**config.mk**
```make
export PLATFORM = asap7
export DESIGN_NAME = ecdsa_scalar_prep
export DESIGN_NICKNAME = d
export VERILOG_FILES = /design/src/rtl/ecdsa_scalar_prep.sv
export SDC_FILE = /design/constraint.sdc
export NUM_CORES = 1
export LEC_CHECK = 0
export ABC_AREA = 0
export BUFFER_PORTS_ARGS = -buffer_cell BUFx4_ASAP7_75t_R
export CAP_MARGIN = 20
export CORE_MARGIN = 1.5
export CORE_UTILIZATION = 30
export CORNER = TC
export CTS_CLUSTER_DIAMETER = 40
export CTS_CLUSTER_SIZE = 8
export DETAILED_ROUTE_END_ITERATION = 6
export GPL_ROUTABILITY_DRIVEN = 0
export PLACE_DENSITY = 0.5
export SYNTH_ARGS = -nofsm -noshare
export SYNTH_HDL_FRONTEND = slang
export SYNTH_SLANG_ARGS = --single-unit
```
**constraint.sdc**
```tcl
# times in ps, capacitances in fF
create_clock -name clk -period 1310 [get_ports clk]
set_clock_uncertainty 20 [all_clocks]
set_input_delay 0 -clock clk [delete_from_list [all_inputs] [get_ports clk]]
set_output_delay 0 -clock clk [all_outputs]
set_load 3 [all_outputs]
```
**src/rtl/ecdsa_scalar_prep.sv**
```systemverilog
// ECDSA verifier pre-stage: w = s^-1 mod N via constant-time Fermat exponentiation on a
// bit-serial modular multiplier, then u1 = e*w mod N and u2 = r*w mod N.
module ecdsa_scalar_prep #(
  parameter int unsigned W = 7,
  parameter int unsigned N = 83
) (
  input  logic         clk,
  input  logic         rst_n,
  input  logic         start,
  input  logic [W-1:0] r,
  input  logic [W-1:0] s,
  input  logic [W-1:0] e,
  output logic         busy,
  output logic         done,
  output logic         err,
  output logic [W-1:0] w,
  output logic [W-1:0] u1,
  output logic [W-1:0] u2
);

  localparam int unsigned KW   = (W > 1) ? $clog2(W) : 1;
  localparam logic [W:0]   NMod = (W + 1)'(N);
  localparam logic [W-1:0] Exp  = W'(N - 2);

  localparam logic [2:0] StIdle  = 3'd0;
  localparam logic [2:0] StCheck = 3'd1;
  localparam logic [2:0] StExp   = 3'd2;
  localparam logic [2:0] StU1    = 3'd3;
  localparam logic [2:0] StU2    = 3'd4;
  localparam logic [2:0] StDone  = 3'd5;

  logic [2:0]    state_q, state_d;
  logic [W-1:0]  r_q, r_d;
  logic [W-1:0]  base_q, base_d;
  logic [W-1:0]  e_q, e_d;
  logic [W-1:0]  acc_q, acc_d;
  logic [W-1:0]  p_q, p_d;
  logic [KW-1:0] k_q, k_d;
  logic [KW-1:0] ebit_q, ebit_d;
  logic          phase_q, phase_d;
  logic [W-1:0]  w_q, w_d;
  logic [W-1:0]  u1_q, u1_d;
  logic [W-1:0]  u2_q, u2_d;
  logic          err_q, err_d;

  logic [W-1:0]  mm_a, mm_b, mm_res;
  logic          mm_bit;
  logic [W:0]    mm_dbl, mm_sum;

  // Shared multiplier operands: square uses acc twice, multiply uses acc*base.
  always_comb begin
    mm_a = acc_q;
    mm_b = w_q;
    if (state_q == StU1) begin
      mm_a = e_q;
    end else if (state_q == StU2) begin
      mm_a = r_q;
    end else if (state_q == StExp) begin
      mm_b = phase_q ? base_q : acc_q;
    end
    mm_bit = mm_b[k_q];
  end

  // One interleaved multiply step; p < N keeps every partial sum below 2N < 2^(W+1).
  always_comb begin
    mm_dbl = {p_q, 1'b0};
    if (mm_dbl >= NMod) mm_dbl = mm_dbl - NMod;
    mm_sum = mm_dbl + (mm_bit ? {1'b0, mm_a} : '0);
    if (mm_sum >= NMod) mm_sum = mm_sum - NMod;
    mm_res = mm_sum[W-1:0];
  end

  always_comb begin
    state_d = state_q;
    r_d     = r_q;
    base_d  = base_q;
    e_d     = e_q;
    acc_d   = acc_q;
    p_d     = p_q;
    k_d     = k_q;
    ebit_d  = ebit_q;
    phase_d = phase_q;
    w_d     = w_q;
    u1_d    = u1_q;
    u2_d    = u2_q;
    err_d   = err_q;

    case (state_q)
      StIdle, StDone: begin
        if (state_q == StDone) state_d = StIdle;
        if (start) begin
          state_d = StCheck;
          r_d     = r;
          base_d  = s;
          e_d     = e;
          w_d     = '0;
          u1_d    = '0;
          u2_d    = '0;
          err_d   = 1'b0;
        end
      end
      StCheck: begin
        if (r_q == '0 || {1'b0, r_q} >= NMod || base_q == '0 || {1'b0, base_q} >= NMod) begin
          err_d   = 1'b1;
          state_d = StDone;
        end else begin
          // e < 2^W < 2N, so a single conditional subtract fully reduces it.
          e_d     = ({1'b0, e_q} >= NMod) ? (e_q - NMod[W-1:0]) : e_q;
          acc_d   = W'(1);
          p_d     = '0;
          k_d     = KW'(W - 1);
          ebit_d  = KW'(W - 1);
          phase_d = 1'b0;
          state_d = StExp;
        end
      end
      StExp: begin
        p_d = mm_res;
        if (k_q == '0) begin
          p_d = '0;
          k_d = KW'(W - 1);
          if (!phase_q) begin
            acc_d   = mm_res;
            phase_d = 1'b1;
          end else begin
            // Multiply always runs; only the keep decision depends on the exponent bit.
            if (Exp[ebit_q]) acc_d = mm_res;
            phase_d = 1'b0;
            if (ebit_q == '0) begin
              w_d     = Exp[ebit_q] ? mm_res : acc_q;
              state_d = StU1;
            end else begin
              ebit_d = ebit_q - 1'b1;
            end
          end
        end else begin
          k_d = k_q - 1'b1;
        end
      end
      StU1, StU2: begin
        p_d = mm_res;
        if (k_q == '0) begin
          p_d = '0;
          k_d = KW'(W - 1);
          if (state_q == StU1) begin
            u1_d    = mm_res;
            state_d = StU2;
          end else begin
            u2_d    = mm_res;
            state_d = StDone;
          end
        end else begin
          k_d = k_q - 1'b1;
        end
      end
      default: state_d = StIdle;
    endcase
  end

  always_ff @(posedge clk or negedge rst_n) begin
    if (!rst_n) begin
      state_q <= StIdle;
      r_q     <= '0;
      base_q  <= '0;
      e_q     <= '0;
      acc_q   <= '0;
      p_q     <= '0;
      k_q     <= '0;
      ebit_q  <= '0;
      phase_q <= 1'b0;
      w_q     <= '0;
      u1_q    <= '0;
      u2_q    <= '0;
      err_q   <= 1'b0;
    end else begin
      state_q <= state_d;
      r_q     <= r_d;
      base_q  <= base_d;
      e_q     <= e_d;
      acc_q   <= acc_d;
      p_q     <= p_d;
      k_q     <= k_d;
      ebit_q  <= ebit_d;
      phase_q <= phase_d;
      w_q     <= w_d;
      u1_q    <= u1_d;
      u2_q    <= u2_d;
      err_q   <= err_d;
    end
  end

  assign busy = (state_q == StCheck) || (state_q == StExp) || (state_q == StU1) ||
                (state_q == StU2);
  assign done = (state_q == StDone);
  assign err  = err_q;
  assign w    = w_q;
  assign u1   = u1_q;
  assign u2   = u2_q;

endmodule

```
---- Yosys cells after proc, flatten, opt, wreduce, memory -nomap -nowiden ----
Memory sizes are Yosys's and may differ from the RTL's.
Cells that the tools add are included.
word-level totals
  memories kept ........................... 1
  memory bits (read-only) ................. 8
  input port bits ......................... 24
  output and inout port bits .............. 24
  bits in registers ....................... 67
  logic and storage cells ................. 131
memory list
  memory            depth  width  rd ports  clocked after Yosys merged registers in  wr ports  RTL line  RTL
  (name not given)  8      1      1         0                                        0         130       w_d = Exp[ebit_q] ? mm_res : acc_q;
operators by class
  $add $sub $neg .......................... 6
  multiplexer cells ....................... 58
  reductions and logical operators ........ 29
  order comparisons ....................... 7
  equality and inequality tests ........... 17
operators by type and width
  cell                                                               count
  2-to-1 mux 7 bit                                                   25
  case mux 7 bit (2 select lines)                                    6
  2-to-1 mux 3 bit                                                   12
  != test 2 bit, second input constant                               11
  greater-or-equal comparator 7 bit, second input constant           3
  greater-or-equal comparator 8 x 7 -> 1 bit, second input constant  2
  AND reduction 5 bit                                                3
  logical NOT 7 bit                                                  2
  subtractor 7 bit, second input constant                            2
  case mux 3 bit (2 select lines)                                    2
  case mux 3 bit (4 select lines)                                    1
  AND reduction 4 bit                                                3
  nonzero test 2 bit                                                 5
  logical NOT 3 bit                                                  3
  adder 8 x 7 -> 8 bit                                               1
  < comparator 3 x 4 -> 1 bit, second input constant                 2
  2-to-1 mux 1 bit                                                   8
  2-to-1 mux 8 bit                                                   1
  subtractor 8 x 7 -> 8 bit, second input constant                   1
  equality test 3 x 2 -> 1 bit, second input constant                2
  equality test 3 bit, second input constant                         2
  logical OR 1 bit                                                   6
  AND reduction 3 bit                                                2
  subtractor 3 x 1 -> 3 bit, second input constant                   2
  other kinds (7)                                                    10

---- Longest topological paths before layout ----
Gate-level depths: netlist of the first run.
  depth in word-level cells ............... 15
  mapped depth ............................ 19

---- Worst setup path before layout of the first run ----
Ideal clock, no wire load.
  kind .................................... flip-flop to flip-flop
  start point ............................. reg phase_q
  end point ............................... reg p_q[3]
  setup time .............................. 27.4 ps
  clock period less this slack ............ 658.9 ps
  buffers on the path ..................... 3
  arrival time ............................ 611.4 ps
  path slack .............................. 651.1 ps
  data required time ...................... 1,262.6 ps
  cell stages (with the launch flop) ...... 20
  cell sequence ........................... DFFASRHQNx1 > BUFx6f > AND2x2 > AO21x1 > OA33x2 > AOI21x1 > AOI22x1 > BUFx3 > OR3x1 > FAx1 > OA31x2 > OA31x2 > OAI21x1 > NAND2x1 > XNOR2x2 > AO22x2 > BUFx6f > AO32x2 > XNOR2x1 > OAI22x1
on the way
  cells in the longest elaborated chain, start to end .. 12
RTL lines
  item                                                                            RTL line  RTL
  start, declared                                                                 40        logic phase_q, phase_d;
  start signal, assigned                                                          184       phase_q <= phase_d;
  2-to-1 mux 7 bit *                                                              59        mm_b = phase_q ? base_q : acc_q;
  2-to-1 mux 7 bit *                                                              58        end else if (state_q == StExp) begin
  2-to-1 mux 7 bit *                                                              56        end else if (state_q == StU2) begin
  2-to-1 mux 7 bit *                                                              54        if (state_q == StU1) begin
  binary-select mux 1 bit (select 3 bit) *                                        61        mm_bit = mm_b[k_q];
  2-to-1 mux 1 bit (implied by the code) *                                        61
  2-to-1 mux 7 bit *                                                              68        mm_sum = mm_dbl + (mm_bit ? {1'b0, mm_a} : '0);
  adder 8 x 7 -> 8 bit *                                                          68
  subtractor 7 bit or greater-or-equal comparator 8 x 7 -> 1 bit (tied branches)  69        if (mm_sum >= NMod) mm_sum = mm_sum - NMod;
  2-to-1 mux 7 bit *                                                              69
  2-to-1 mux 7 bit *                                                              119, 142
  case mux 7 bit (2 select lines) *                                               88        case (state_q)
  end signal, assigned                                                            181       p_q <= p_d;
  end, declared                                                                   37        logic [W-1:0] p_q, p_d;
Mark *: on every way between the ends. The rest lies on a longest branch, timed or not. The select of a mux whose other input is x is not followed.
A chain may end at the register's enable or synchronous reset.

---- Worst setup path after layout of the first run ----
  start point ............................. reg state_q[1]
  end point ............................... reg u1_q[3], in the netlist u1[3]
on the way
  cells in the longest elaborated chain, start to end .. 13
RTL lines
  item                                                                            RTL line  RTL
  start, declared                                                                 32        logic [2:0] state_q, state_d;
  start signal, assigned                                                          162       state_q <= StIdle;
  start signal, assigned                                                          176       state_q <= state_d;
  equality test 3 x 2 -> 1 bit                                                    58
  2-to-1 mux 7 bit                                                                58
  2-to-1 mux 7 bit                                                                56
  2-to-1 mux 7 bit                                                                54
  binary-select mux 1 bit (select 3 bit)                                          61
  2-to-1 mux 1 bit (implied by the code)                                          61
  2-to-1 mux 7 bit                                                                68
  adder 8 x 7 -> 8 bit                                                            68
  subtractor 7 bit or greater-or-equal comparator 8 x 7 -> 1 bit (tied branches)  69
  2-to-1 mux 7 bit                                                                69
  2-to-1 mux 7 bit                                                                145       if (state_q == StU1) begin
  2-to-1 mux 7 bit                                                                142       if (k_q == '0) begin
  case mux 7 bit (2 select lines)                                                 88
  end signal, assigned                                                            186       u1_q <= u1_d;
  end, declared                                                                   42        logic [W-1:0] u1_q, u1_d;
Several ways; a longest one is shown, not always the timed one. The select of a mux whose other input is x is not followed.

==> results.json, run 1 <==
{
  "final_cells": 866,
  "seq_area_frac_synth_pct": 33.64,
  "route.detailed.drc": 0,
  "finalHoldViolCount": 0,
  "finalCriticalPeriod_ps": 824.5,
  "fin_crit_sh_pct": 62.94,
  "worstReg2RegEnd": "u1[3]",
  "rsz0062_at_grt": "no",
  "layout_commonest_cell": "BUFx2",
  "dieArea_sq_um": 355.8,
  "crit_fanout": 22,
  "hold_class": "input port to flip-flop",
  "critPathArrivalTime_ps": 849,
  "start_kind": "flip-flop",
  "hold-path-cell-count": 7,
  "start_util_pct": 30.47,
  "dpl_cell_area_sq_um": 83.69,
  "finalSetupViolCount": 0,
  "clk_latency_ps": 66,
  "cts-root-buf": "BUFx4",
  "cts_made_buffers": 9,
  "die_w_um": 18.86,
  "clock-sinks": 67,
  "ys_warn_count": 1,
  "wire_per_inst_um": 2.195,
  "hp-start": "e[4]",
  "drtIter0Drc": 178,
  "r2r-start": "state_q[1]",
  "status": "finished clean",
  "fin_nets": 770,
  "async_flop_share_pct": 100.0,
  "vias_per_cell": 7.022,
  "grt_pass1_vias": 5470,
  "syn_inst": 569,
  "cp-end-kind": "flip-flop",
  "p_leak_nw": 68.54,
  "cts-htree-levels": 3,
  "max-cap-violations": 0,
  "routed_wl_um": 1901,
  "power_density_mw_per_mm2": 5659,
  "grt_overflow": 0,
  "diodes": 0,
  "io-pin-count": 48,
  "fmax_mhz": 1213,
  "synth_cell_types": 49,
  "grt_use_total_pct": 6.430,
  "drive_gt1_share_pct": 36.13,
  "tns_ps": 0,
  "holdWs_ps": 4.478,
  "syn2layout_area_growth_pct": 21.53,
  "cts_tree": "done",
  "syn_area_sq_um": 75.50,
  "path_clk_slew_ps": 25,
  "ir_worst_vdd_uv": 1359,
  "ant_nets": 0,
  "path_class": "flip-flop to flip-flop",
  "drtPass1Iterations": 4,
  "tightest_slew_ps": 201.6,
  "portBuffers": 47,
  "worstHoldEndpoint": "e_q[4]",
  "post-cts-setup-buffers": 0,
  "place_inst": 764,
  "critPathRequiredTime_ps": 1334,
  "avgSynthCellArea_sq_um": 0.1327,
  "clock_path_buffers": 2,
  "slew_headroom_pct": 37.00,
  "r2r_slack_ps": 485,
  "hpwl_um": 1426,
  "yosys_most_used_dff": "DFFASRHQNx1",
  "grt_max_degree": 68,
  "nFillCells": 1227,
  "yosys_register_bits": 67,
  "die_y_um": 18.86,
  "via_count": 6081,
  "finalMaxSlewViolations": 0,
  "final_cell_mix": "BUFx2, DFFASRHQNx1, TIEHIx1",
  "rr_worst_depth": 16,
  "grt_pass1_wl_um": 2977,
  "rows": 58,
  "core_sq_um": 247.8,
  "post-route-cell-area_sq_um": 91.75
}
state kept, by name, summed over array words and instances (netlist names):
signal / count
k_q: 3
base_q: 7
e_q: 7
u1: 7
state_q: 3
p_q: 7
acc_q: 7
ebit_q: 3
phase_q: 1
w: 7
err: 1
r_q: 7
u2: 7
through the flow:
step / utilization [%] / total power [W] / worst slack (ps)
floorplan: - / 0.0004280 / 651.1
detailed placement: 33.78 / 0.0004630 / 495.5
global route: 37.03 / 0.0005426 / 460.6
CTS: 37.00 / 0.0005204 / 493.8
finish: 37.03 / 0.0005192 / 485.5
global placement: 33.78 / 0.0004606 / 510.7
cells by family (layout without fill, tap and decap cells):
| family | Yosys count | after routing | share of synthesized area (%) |
|---|---|---|---|
| AO/OA/AOI/OAI | 194 | 194 | 30.71 |
| AND/OR/NAND/NOR | 191 | 191 | 23.68 |
| buffers and inverters | 95 | 210 | 7.455 |
| flip-flops | 67 | 67 | 33.64 |
| XOR/XNOR | 18 | 18 | 3.843 |
| adder cells (fa/ha/maj) | 3 | 3 | 0.6180 |
| other | 1 | 67 | 0.05794 |
Yosys cell counts, drive strengths merged, types with 2 or more instances:
master | count | area [sq um]
OAI21 | 18 | 2.100
AO32 | 5 | 0.5978
AOI22 | 10 | 1.458
OA21 | 27 | 2.756
NAND2 | 37 | 3.295
BUF | 35 | 2.960
NAND3 | 6 | 0.9623
AOI221 | 2 | 0.4082
OR4 | 4 | 0.4082
OR3 | 34 | 2.974
AOI21 | 7 | 0.8165
INV | 60 | 2.668
XOR2 | 4 | 0.6415
DFFASRHQN | 67 | 25.40
AO22 | 6 | 0.8456
OA211 | 16 | 1.866
OA31 | 3 | 0.6561
NOR2 | 29 | 2.537
XNOR2 | 14 | 2.260
AND2 | 26 | 2.333
OA22 | 2 | 0.2916
AOI211 | 3 | 0.5249
MAJ | 2 | 0.2624
NOR3 | 4 | 0.6415
OR2 | 14 | 1.225
AND3 | 21 | 1.837
OAI22 | 32 | 4.666
AND4 | 15 | 1.545
AO221 | 4 | 0.5832
AO21 | 55 | 4.826
where the power goes:
group	total, W	switching (W)	internal, W	leakage [nW]
sequential	0.000117	0.0000359	0.0000810	10.7
combinational	0.000359	0.000203	0.000156	55.7
clock	0.0000435	0.0000259	0.0000175	2.05
worst max-delay path by stage:
stage / cells past startpoint / slack [ps] / start / to
global route: 16 / 461 / state_q[1] / u1[3]
global placement: 16 / 511 / state_q[1] / u1[3]
detailed placement: 16 / 496 / state_q[1] / u1[3]
finish: 16 / 485 / state_q[1] / u1[3]
CTS: 16 / 494 / state_q[1] / u1[3]
floorplan: 19 / 651 / phase_q / p_q[3]
metal layers:
metal	part of all wire (%)	wire, um	global-route usage [%]	vias up
M7	0	0	0	-
M1	-	-	-	2299
M3	51	961	13.21	266
M2	41	784	15.09	3473
M6	0	0	0	0
M5	1.7	32	1.288	0
M4	6.5	123	1.575	43
area by class of cell:
| class | count | area (sq um) | share of cell area, % |
|---|---|---|---|
| clock buffer | 10 | 1.094 | 1.192 |
| clock inverter | 6 | 0.5978 | 0.6515 |
| inverter | 60 | 2.668 | 2.908 |
| multi-input combinational | 406 | 44.43 | 48.42 |
| sequential | 67 | 25.40 | 27.68 |
| tap | 116 | 3.383 | 3.687 |
| tie | 67 | 2.931 | 3.194 |
| timing repair buffer | 134 | 11.26 | 12.27 |
worst max-delay path, cell delays in order (launching register included):
cell and delay (ps):
DFFASRHQNx1 125, INVx1 107, NAND2x2 57, OR3x1 25, AO32x1 39, AOI22x1 46, OR3x1 47, FAx1 39
OA31x2 41, OA31x2 26, OAI21x1 13, NAND2x1 18, XNOR2x2 44, AO22x2 41, AO32x2 49, XNOR2x1 37
OAI22x1 22
repair_timing:
action                                  CTS  global route
endpoints found under the setup margin    0             0
hold buffers                             85             1
endpoints found under the hold margin    98             2
(Power assumes the default switching activity.)
==> inputs of run 2 (changes only) <==
Settings changed: ABC_AREA 0 to 1.
Clock period 1310 ps to 835 ps, I/O delays scaled along.
==> run 2 against run 1 <==
Effect of this change: first-iteration DRC count fell by 44%; flip-flop and latch count did not move; total power rose by 85%; maximum frequency rose by 19%; global-route usage fell by 0.56 points; via count fell by 7.0%; register-to-register slack got worse by 340 ps; non-clock buffer count fell by 3; sequential share of layout area fell by 0.61 points; cell area rose by 2.3%; die area rose by 1.4%; count of clock-buffer cells in the layout rose by 3.
==> results.json, run 2 <==
{
  "path_class": "flip-flop to flip-flop",
  "critPathRequiredTime_ps": 859,
  "drtIter0Drc": 100,
  "hpwl_um": 1348,
  "finalHoldViolCount": 0,
  "grt_max_degree": 68,
  "die_y_um": 19.00,
  "clock_path_buffers": 2,
  "postLayoutCoreUtil_pct": 37.48,
  "path_clk_slew_ps": 26,
  "grt_use_m2_pct": 13.51,
  "via_count": 5656,
  "async_flop_share_pct": 100.0,
  "max-cap-violations": 0,
  "busiest_layer": "M2",
  "critPathArrivalTime_ps": 718,
  "cts-htree-levels": 3,
  "rows": 58,
  "cts_tree": "done",
  "synthTopCellsByArea": "DFFASRHQNx1, NAND2x1, OAI21x1",
  "finalCriticalPeriod_ps": 694.4,
  "cts-root-buf": "BUFx4",
  "layout_commonest_cell": "INVx1",
  "syn_inst": 612,
  "crit_chain": "NAND3x1 -> AOI21x1 -> NAND2x1 -> OAI21x1 -> NAND2x2 -> NAND2x1 -> AND2x2 -> NAND2x1 -> FAx1 -> INVx1 -> OAI21x1 -> AOI21x1 -> XOR2x2 -> INVx1 -> OAI21x1 -> AOI21x1 -> NOR3x1 -> NOR2x1 -> NAND2x1 -> AOI21x1",
  "grt_pass1_wl_um": 2760,
  "die_w_um": 19.00,
  "synthAdderAreaFrac_pct": 0.4367,
  "power_density_mw_per_mm2": 10240,
  "ys_top_cells_by_count": "INVx1, NAND2x1, NOR2x1",
  "critPathSlowestCell": "DFFASRHQNx1",
  "synth-compound-area-share_pct": 26.01,
  "hold_class": "input port to flip-flop",
  "crit_fanout": 11,
  "fmax_mhz": 1440,
  "tns_ps": 0,
  "vias_per_cell": 6.168,
  "wire_per_inst_um": 1.891,
  "portBuffers": 47,
  "power_w": 0.0009609,
  "start_kind": "flip-flop",
  "avgSynthCellArea_sq_um": 0.1255,
  "cts_hold_buf": 81,
  "core_sq_um": 250.3,
  "clock-sinks": 67,
  "start_util_pct": 30.68,
  "cts_made_buffers": 9,
  "yosys_register_bits": 67,
  "cp-end-kind": "flip-flop",
  "seq_area_frac_synth_pct": 33.07,
  "fin_nets": 821,
  "rsz0062_at_grt": "no",
  "ir_worst_vdd_uv": 3197,
  "routed_wl_um": 1734,
  "p_leak_nw": 66.37,
  "synthSimpleGateAreaFrac_pct": 28.06,
  "route.detailed.drc": 0,
  "grt_overflow": 0,
  "synth-xor-area-share_pct": 4.177,
  "grt_use_total_pct": 5.868,
  "clk_latency_ps": 65,
  "finalMaxSlewViolations": 0,
  "syn2layout_area_growth_pct": 22.18,
  "syn_area_sq_um": 76.79,
  "synth_cell_types": 35,
  "synthMostInstantiatedCell": "INVx1",
  "use_m3_pct": 12.18,
  "io-pin-count": 48,
  "drive_gt1_share_pct": 27.97,
  "tightest_slew_ps": 169.6,
  "cp_slowest_stage_delay_ps": 98,
  "grt_pass1_vias": 5315,
  "ant_nets": 0,
  "synth_comb_area_leader": "simple AND/OR/NAND/NOR gates",
  "yosysTopAreaCell": "DFFASRHQNx1",
  "finalSetupViolCount": 0,
  "ys_warn_count": 1,
  "dieArea_sq_um": 361.0,
  "yosys_most_used_dff": "DFFASRHQNx1",
  "diodes": 0,
  "fin_crit_sh_pct": 83.16,
  "final_cell_mix": "INVx1, NAND2x1, BUFx2",
  "m4_usage_pct": 1.804,
  "slew_headroom_pct": 47.01,
  "post-cts-setup-buffers": 0,
  "synth_top_area_share_pct": 33.07,
  "status": "finished clean",
  "drtPass1Iterations": 4,
  "nFillCells": 1286
}
[run 2: cell count changes after synthesis, moves of 13 or more]
cell,delta
NOR2x1,+46
NAND2x1,+45
AOI21x1,+43
OAI21x1,+42
OAI22x1,-32
INVx1,+26
OR3x1,-21
OA21x2,-16
OA211x2,-15
BUFx2,-13
XOR2x2,+13
[run 2: final timing paths]
| path | start | end | slack, ps | depth (start not counted) |
|---|---|---|---|---|
| worst max register to register | state_q[2] | u2[0] | 141 | 20 |
| worst min register to register | ebit_q[0] | ebit_q[0] | 45 | 1 |
| worst max-delay path | state_q[2] | u2[0] | 141 | 20 |
| max in group asynchronous | rst_n | e_q[3] | 721 | 7 |
| min in group asynchronous | rst_n | u2[6] | 18 | 7 |
| worst min-delay path | s[5] | base_q[5] | 7 | 6 |
[run 2: power by group]
group          leakage (nW)  switching (W)  internal [W]  total (W)
clock                  2.62      0.0000384     0.0000405  0.0000789
combinational          52.6       0.000401      0.000272   0.000673
sequential             11.2      0.0000507      0.000158   0.000209
total                  66.4       0.000490      0.000470   0.000961
[run 2: layer usage]
layer,wire length (um),part of all wire (%)
M3,889,51
M5,21,1.2
M6,0,0
M4,97,5.6
M2,726,42
M7,0,0
[run 2: critical path, delay by kind of cell, from the launching register on]
kind | cells | cell delay, ps
flip-flops | 1 | 98
AND/OR/NAND/NOR | 9 | 282
buffers and inverters | 2 | 41
XOR/XNOR | 1 | 34
adder cells (fa/ha/maj) | 1 | 28
AO/OA/AOI/OAI | 7 | 164
[run 2: logic make-up after synthesis]
logic type	Yosys count
xor gates and xnor gates	20
adders and majority gates	2
buffers and inverters	112
and+or+nand+nor	229
other	1
DFF	67
AOI/OAI and AO/OA	181
[run 2: cell type report]
cell class / count / area (sq um) / share of cell area (%)
inverter: 88 / 3.980 / 4.242
clock inverter: 3 / 0.3062 / 0.3263
timing repair buffer: 131 / 11.05 / 11.78
multi-input combinational: 432 / 45.07 / 48.03
clock buffer: 13 / 1.706 / 1.818
tap: 116 / 3.383 / 3.605
tie: 67 / 2.931 / 3.124
sequential: 67 / 25.40 / 27.07
[run 2: stage by stage]
stage	cell area [sq um]	cells	hold WS [ps]	setup WS, ps
after floorplan	79.68	678	-41.16	256.2
after global placement	85.73	819	12.23	155.1
after detailed placement	85.73	819	12.41	141.4
after CTS	93.75	916	3.903	141.4
after global routing	93.82	917	3.715	112.9
final	93.82	917	7.051	140.6
